[src/rtl/hard_mem_1rw_arb_ctrl_pkg.sv]
// Shared types for the 1RW memory arbiter/init sequencer.
package hard_mem_arb_ctrl_pkg;
  localparam int num_req_lp = 2;
  typedef enum logic {e_init, e_run} state_e;
endpackage

[src/rtl/hard_mem_1rw_arb_ctrl_rr2.sv]
// Two-input round-robin arbiter; rr_last only moves when both inputs contend.
module hard_mem_arb_rr2 (
  input  logic       clk_i,
  input  logic       reset_i,
  input  logic [1:0] v_i,
  output logic [1:0] grant_o
);
  logic rr_last_r;

  always_comb begin
    grant_o = 2'b00;
    unique case (v_i)
      2'b01:   grant_o = 2'b01;
      2'b10:   grant_o = 2'b10;
      2'b11:   grant_o = rr_last_r ? 2'b01 : 2'b10;
      default: grant_o = 2'b00;
    endcase
  end

  // Reset value 1 lets requester 0 win the first contention.
  always_ff @(posedge clk_i or posedge reset_i) begin
    if (reset_i)    rr_last_r <= 1'b1;
    else if (&v_i)  rr_last_r <= grant_o[1];
  end
endmodule

[src/rtl/hard_mem_1rw_arb_ctrl.sv]
// Arbiter + clear sequencer in front of a 1RW byte-masked memory.
// Define HARD_MEM_ARB_CTRL_INIT_EN to build the post-reset clear sweep.
module hard_mem_1rw_arb_ctrl
  import hard_mem_arb_ctrl_pkg::*;
#(
  parameter int width_p       = 64,
  parameter int els_p         = 512,
  parameter int addr_width_lp = $clog2(els_p),
  parameter int mask_width_lp = width_p >> 3
) (
  input  logic                                 clk_i,
  input  logic                                 reset_i,
  output logic                                 init_done_o,
  input  logic [num_req_lp-1:0]                req_v_i,
  input  logic [num_req_lp-1:0]                req_w_i,
  input  logic [num_req_lp*addr_width_lp-1:0]  req_addr_i,
  input  logic [num_req_lp*width_p-1:0]        req_data_i,
  input  logic [num_req_lp*mask_width_lp-1:0]  req_mask_i,
  output logic [num_req_lp-1:0]                req_ready_o,
  output logic [num_req_lp-1:0]                resp_v_o,
  output logic [width_p-1:0]                   resp_data_o,
  output logic                                 mem_v_o,
  output logic                                 mem_w_o,
  output logic [addr_width_lp-1:0]             mem_addr_o,
  output logic [width_p-1:0]                   mem_data_o,
  output logic [mask_width_lp-1:0]             mem_w_mask_o,
  input  logic [width_p-1:0]                   mem_data_i
);
  logic                     in_init;
  logic [addr_width_lp-1:0] init_addr;
  logic [num_req_lp-1:0]    arb_v, gnt;
  logic                     resp_pend_r, resp_owner_r;

`ifdef HARD_MEM_ARB_CTRL_INIT_EN
  state_e                   state_r, state_n;
  logic [addr_width_lp-1:0] init_cnt_r;

  always_ff @(posedge clk_i or posedge reset_i) begin
    if (reset_i) begin
      state_r    <= e_init;
      init_cnt_r <= '0;
    end else begin
      state_r <= state_n;
      if (state_r == e_init) init_cnt_r <= init_cnt_r + 1'b1;
    end
  end

  always_comb begin
    state_n = state_r;
    if (state_r == e_init && init_cnt_r == addr_width_lp'(els_p - 1)) state_n = e_run;
  end

  assign in_init   = (state_r == e_init);
  assign init_addr = init_cnt_r;
`else
  assign in_init   = 1'b0;
  assign init_addr = '0;
`endif

  // Requests are invisible to the arbiter while sweeping, so they stay pending.
  assign arb_v = req_v_i & {num_req_lp{~in_init}};

  hard_mem_arb_rr2 u_rr (
    .clk_i   (clk_i),
    .reset_i (reset_i),
    .v_i     (arb_v),
    .grant_o (gnt)
  );

  always_comb begin
    req_ready_o  = gnt;
    init_done_o  = ~in_init;
    mem_v_o      = 1'b0;
    mem_w_o      = 1'b0;
    mem_addr_o   = '0;
    mem_data_o   = '0;
    mem_w_mask_o = '0;
    if (in_init) begin
      mem_v_o      = 1'b1;
      mem_w_o      = 1'b1;
      mem_addr_o   = init_addr;
      mem_w_mask_o = '1;
    end else begin
      for (int k = 0; k < num_req_lp; k++) begin
        if (gnt[k]) begin
          mem_v_o      = 1'b1;
          mem_w_o      = req_w_i[k];
          mem_addr_o   = req_addr_i[k*addr_width_lp +: addr_width_lp];
          mem_data_o   = req_data_i[k*width_p +: width_p];
          mem_w_mask_o = req_mask_i[k*mask_width_lp +: mask_width_lp];
        end
      end
    end
  end

  always_ff @(posedge clk_i or posedge reset_i) begin
    if (reset_i) begin
      resp_pend_r  <= 1'b0;
      resp_owner_r <= 1'b0;
    end else begin
      resp_pend_r <= |(gnt & ~req_w_i);
      if (|(gnt & ~req_w_i)) resp_owner_r <= gnt[1];
    end
  end

  assign resp_v_o    = {resp_pend_r & resp_owner_r, resp_pend_r & ~resp_owner_r};
  assign resp_data_o = mem_data_i;
endmodule

[config.mk]
export PLATFORM = asap7
export DESIGN_NAME = hard_mem_1rw_arb_ctrl
export DESIGN_NICKNAME = d
export VERILOG_FILES = /design/src/rtl/hard_mem_1rw_arb_ctrl_pkg.sv /design/src/rtl/hard_mem_1rw_arb_ctrl_rr2.sv /design/src/rtl/hard_mem_1rw_arb_ctrl.sv
export SDC_FILE = /design/constraint.sdc
export NUM_CORES = 1
export LEC_CHECK = 0
export BUFFER_PORTS_ARGS = -buffer_cell BUFx2_ASAP7_75t_R
export CORE_ASPECT_RATIO = 2
export CORE_MARGIN = 2.5
export CORE_UTILIZATION = 28
export CORNER = BC
export CTS_BUF_LIST = BUFx4_ASAP7_75t_R BUFx8_ASAP7_75t_R BUFx16f_ASAP7_75t_R
export DETAILED_ROUTE_END_ITERATION = 12
export PLACE_DENSITY = 0.95
export SYNTH_ARGS = -nofsm -noshare
export SYNTH_HDL_FRONTEND = slang
export SYNTH_HIERARCHICAL = 1
export SYNTH_MINIMUM_KEEP_SIZE = 0
export SYNTH_SLANG_ARGS = --single-unit
[constraint.sdc]
# times in ps, capacitances in fF
create_clock -name clk_i -period 420 [get_ports clk_i]
set_input_delay 84 -clock clk_i [delete_from_list [all_inputs] [get_ports clk_i]]
set_output_delay 84 -clock clk_i [all_outputs]
set_load 5 [all_outputs]
==> flow_summary.ini <==
[cts]
cts_root_buf = BUFx4
cts_tree = done
cts.sinks = 3
insertion_delay_ps = 33
cts_setup_buffers = 0
h-tree-depth = 1
cts_made_buffers = 3
clock_path_buffers = 2
cts.clk_slew.worst_paths_ps = 8
cts_resized = 0
hold_buffers = 0

[route]
m2Wirelength_um = 330
drtIter0Drc = 70
wl_per_cell_um = 3.170
wl_mm = 1.452
detailroute.via_count = 2850
antenna_left = 0
wl_m3_um = 483
drcViolationCount = 0
m4_length_um = 347
drtPass1Iterations = 4
vias_per_cell = 6.223

[setup_path]
cp-start-kind = input port
critPathBufInv = 4
path_cells = BUFx2 > INVx1 > OA21x2 > INVx3 > AND2x6 > AO22x2 > BUFx2
crit_path_top_delay_cell = AO22x2
cpPeakStageDelay_ps = 43
worstPathMaxFanout = 81
critical_path.most_common_cell = BUFx2
cp.required_ps = 336
critPathKind = in2out
cp_top_family = compound AO/OA/AOI/OAI gates
worstPathArrival_ps = 268
critPathCaptureType = output pin

[min_path]
hp-class = reg2reg

[placement]
placed_area_sq_um = 36.26
finalWeightedCongestion = 0.6100
dpl.cell_count = 454
numPortBuffers = 254
dpl.hpwl_mm = 1.329

[layout]
stdcell_area_sq_um = 36.67
diodes = 0
seq_area_sq_um = 1.137
area_growth_pct = 70.39
final_core_util = 0.4903
multi_input_area_sq_um = 13.38
final_cells = 458
nets = 601
fillerInstances = 348
drive_gt1_frac = 0.9402

[grt]
grt_pass1_wl_mm = 1.924
grt_overflow = 0
grt_pass1_vias = 2884
grt_usage = 0.08323
grt_max_degree = 86

[sta]
hold_violations = 0
relSlewSlack = 0.5044
rsz0062_at_grt = false
finalSetupTns_ps = 0
fmax_mhz = 2840
finalMaxSlewViolations = 0
skew_ps = 0.3033
post-route-min-period_ps = 352.2
post-route-period-util = 0.8385
setup_viol = 0
whs_ps = 41.55
tightest_slew_ps = 158.6

[logic_synthesis]
syn_avg_cell_area_sq_um = 0.1139
ys_types = 20
synth.top_cells.by_area = AO22x2 54%, BUFx2 25%, BUFx6f 5.4%
yosysTopAreaCellShare = 0.5420
seq_area_frac_synth = 0.05285
synth_area_sq_um = 21.52
yosysWarnings = 33
yosysTopAreaCell = AO22x2
yosys_register_bits = 3
netlist_instances = 189

[die]
die_x_um = 11.20
die_h_um = 17.40
core_sq_um = 74.80
dieArea_sq_um = 194.8
ioPinCount = 384
rows = 45
start_util = 0.2877

[outcome]
status = finished clean

[run]
maxCapViolations = 0

[pwr]
p_leak_nw = 18.95
vdd_ir_drop_max_mv = 1.204
p_per_area_nw_per_um2 = 10110
## routing by layer
metal  part of all wire  GRT usage  vias to the layer above
M6               0.0048   0.005491                        0
M7                    0          0                        -
M1                    -          -                      997
M3                 0.33     0.1272                      375
M5                 0.19    0.08976                       18
M2                 0.23     0.1101                     1240
M4                 0.24    0.09543                      220
## path summary, 6_finish.rpt
check	startpoint	to	slack [ps]	depth (start not counted)
max	req_v_i[0]	mem_w_mask_o[0]	68	7
min	resp_owner_r	resp_owner_r	42	1
max reg2reg	u_rr/rr_last_r	resp_pend_r	248	3
min reg2reg	resp_owner_r	resp_owner_r	42	1
max in group asynchronous	reset_i	u_rr/rr_last_r	353	2
min in group asynchronous	reset_i	u_rr/rr_last_r	50	2
## report_power, final
part	switching (mW)	internal [mW]
clock	0.00582	0.0224
sequential	0.00468	0.0156
combinational	0.179	0.144
## sequential cells by signal (all words and copies together), names as in the netlist
register        count
u_rr/rr_last_r      1
resp_pend_r         1
resp_owner_r        1
## through the flow
stage | setup WS [ps] | power [mW]
after detailed placement | 87.56 | 0.3437
after floorplan | 142.5 | 0.2751
final | 67.85 | 0.3707
after CTS | 87.30 | 0.3722
after global routing | 74.12 | 0.3818
after global placement | 91.58 | 0.3395
## final cells by class
| cell class | count | area share |
|---|---|---|
| tap | 90 | 0.07157 |
| clock buffer | 4 | 0.01113 |
| tie | 4 | 0.004771 |
| inverter | 7 | 0.009145 |
| sequential | 3 | 0.03101 |
| timing repair buffer | 255 | 0.5074 |
| multi-input combinational | 95 | 0.3650 |
## cell usage after synthesis
library cell and number:
INVx3 1, AND2x2 2, OA21x2 1, DFFASRHQNx1 3
AO22x1 1, BUFx6f 8, TIEHIx1 2, AO21x1 2
AO22x2 80, XNOR2x1 1, AND2x6 1, INVx1 6
OAI22x1 1, AND2x4 1, NOR2x1 1, BUFx3 1
BUFx2 73, AND3x1 1, AOI21x1 2, OR2x2 1
## worst register-to-register path, stage by stage (launching register included)
cell and delay (ps):
DFFASRHQNx1 50, OA21x2 26, BUFx3 54, AO21x1 28
## layout by cell type, fill, tap and decap left out, drive strengths merged
cell type  netlist  final
AOI21            2      2
XNOR2            1      1
AO21             2      2
INV              7      7
TIEHI            2      4
OA21             1      1
OR2              1      1
OAI22            1      1
AO22            81     81
BUF             82    259
AND2             4      4
NOR2             1      1
DFFASRHQN        3      3
AND3             1      1
## cell families after synthesis
| family | Yosys count | share of synthesized area |
|---|---|---|
| xor gates and xnor gates | 1 | 0.008130 |
| and+or+nand+nor | 7 | 0.03523 |
| other | 2 | 0.004065 |
| buffers and inverters | 89 | 0.3211 |
| DFF | 3 | 0.05285 |
| AOI/OAI and AO/OA | 87 | 0.5786 |
No activity file was read; power rests on OpenSTA's default activity.
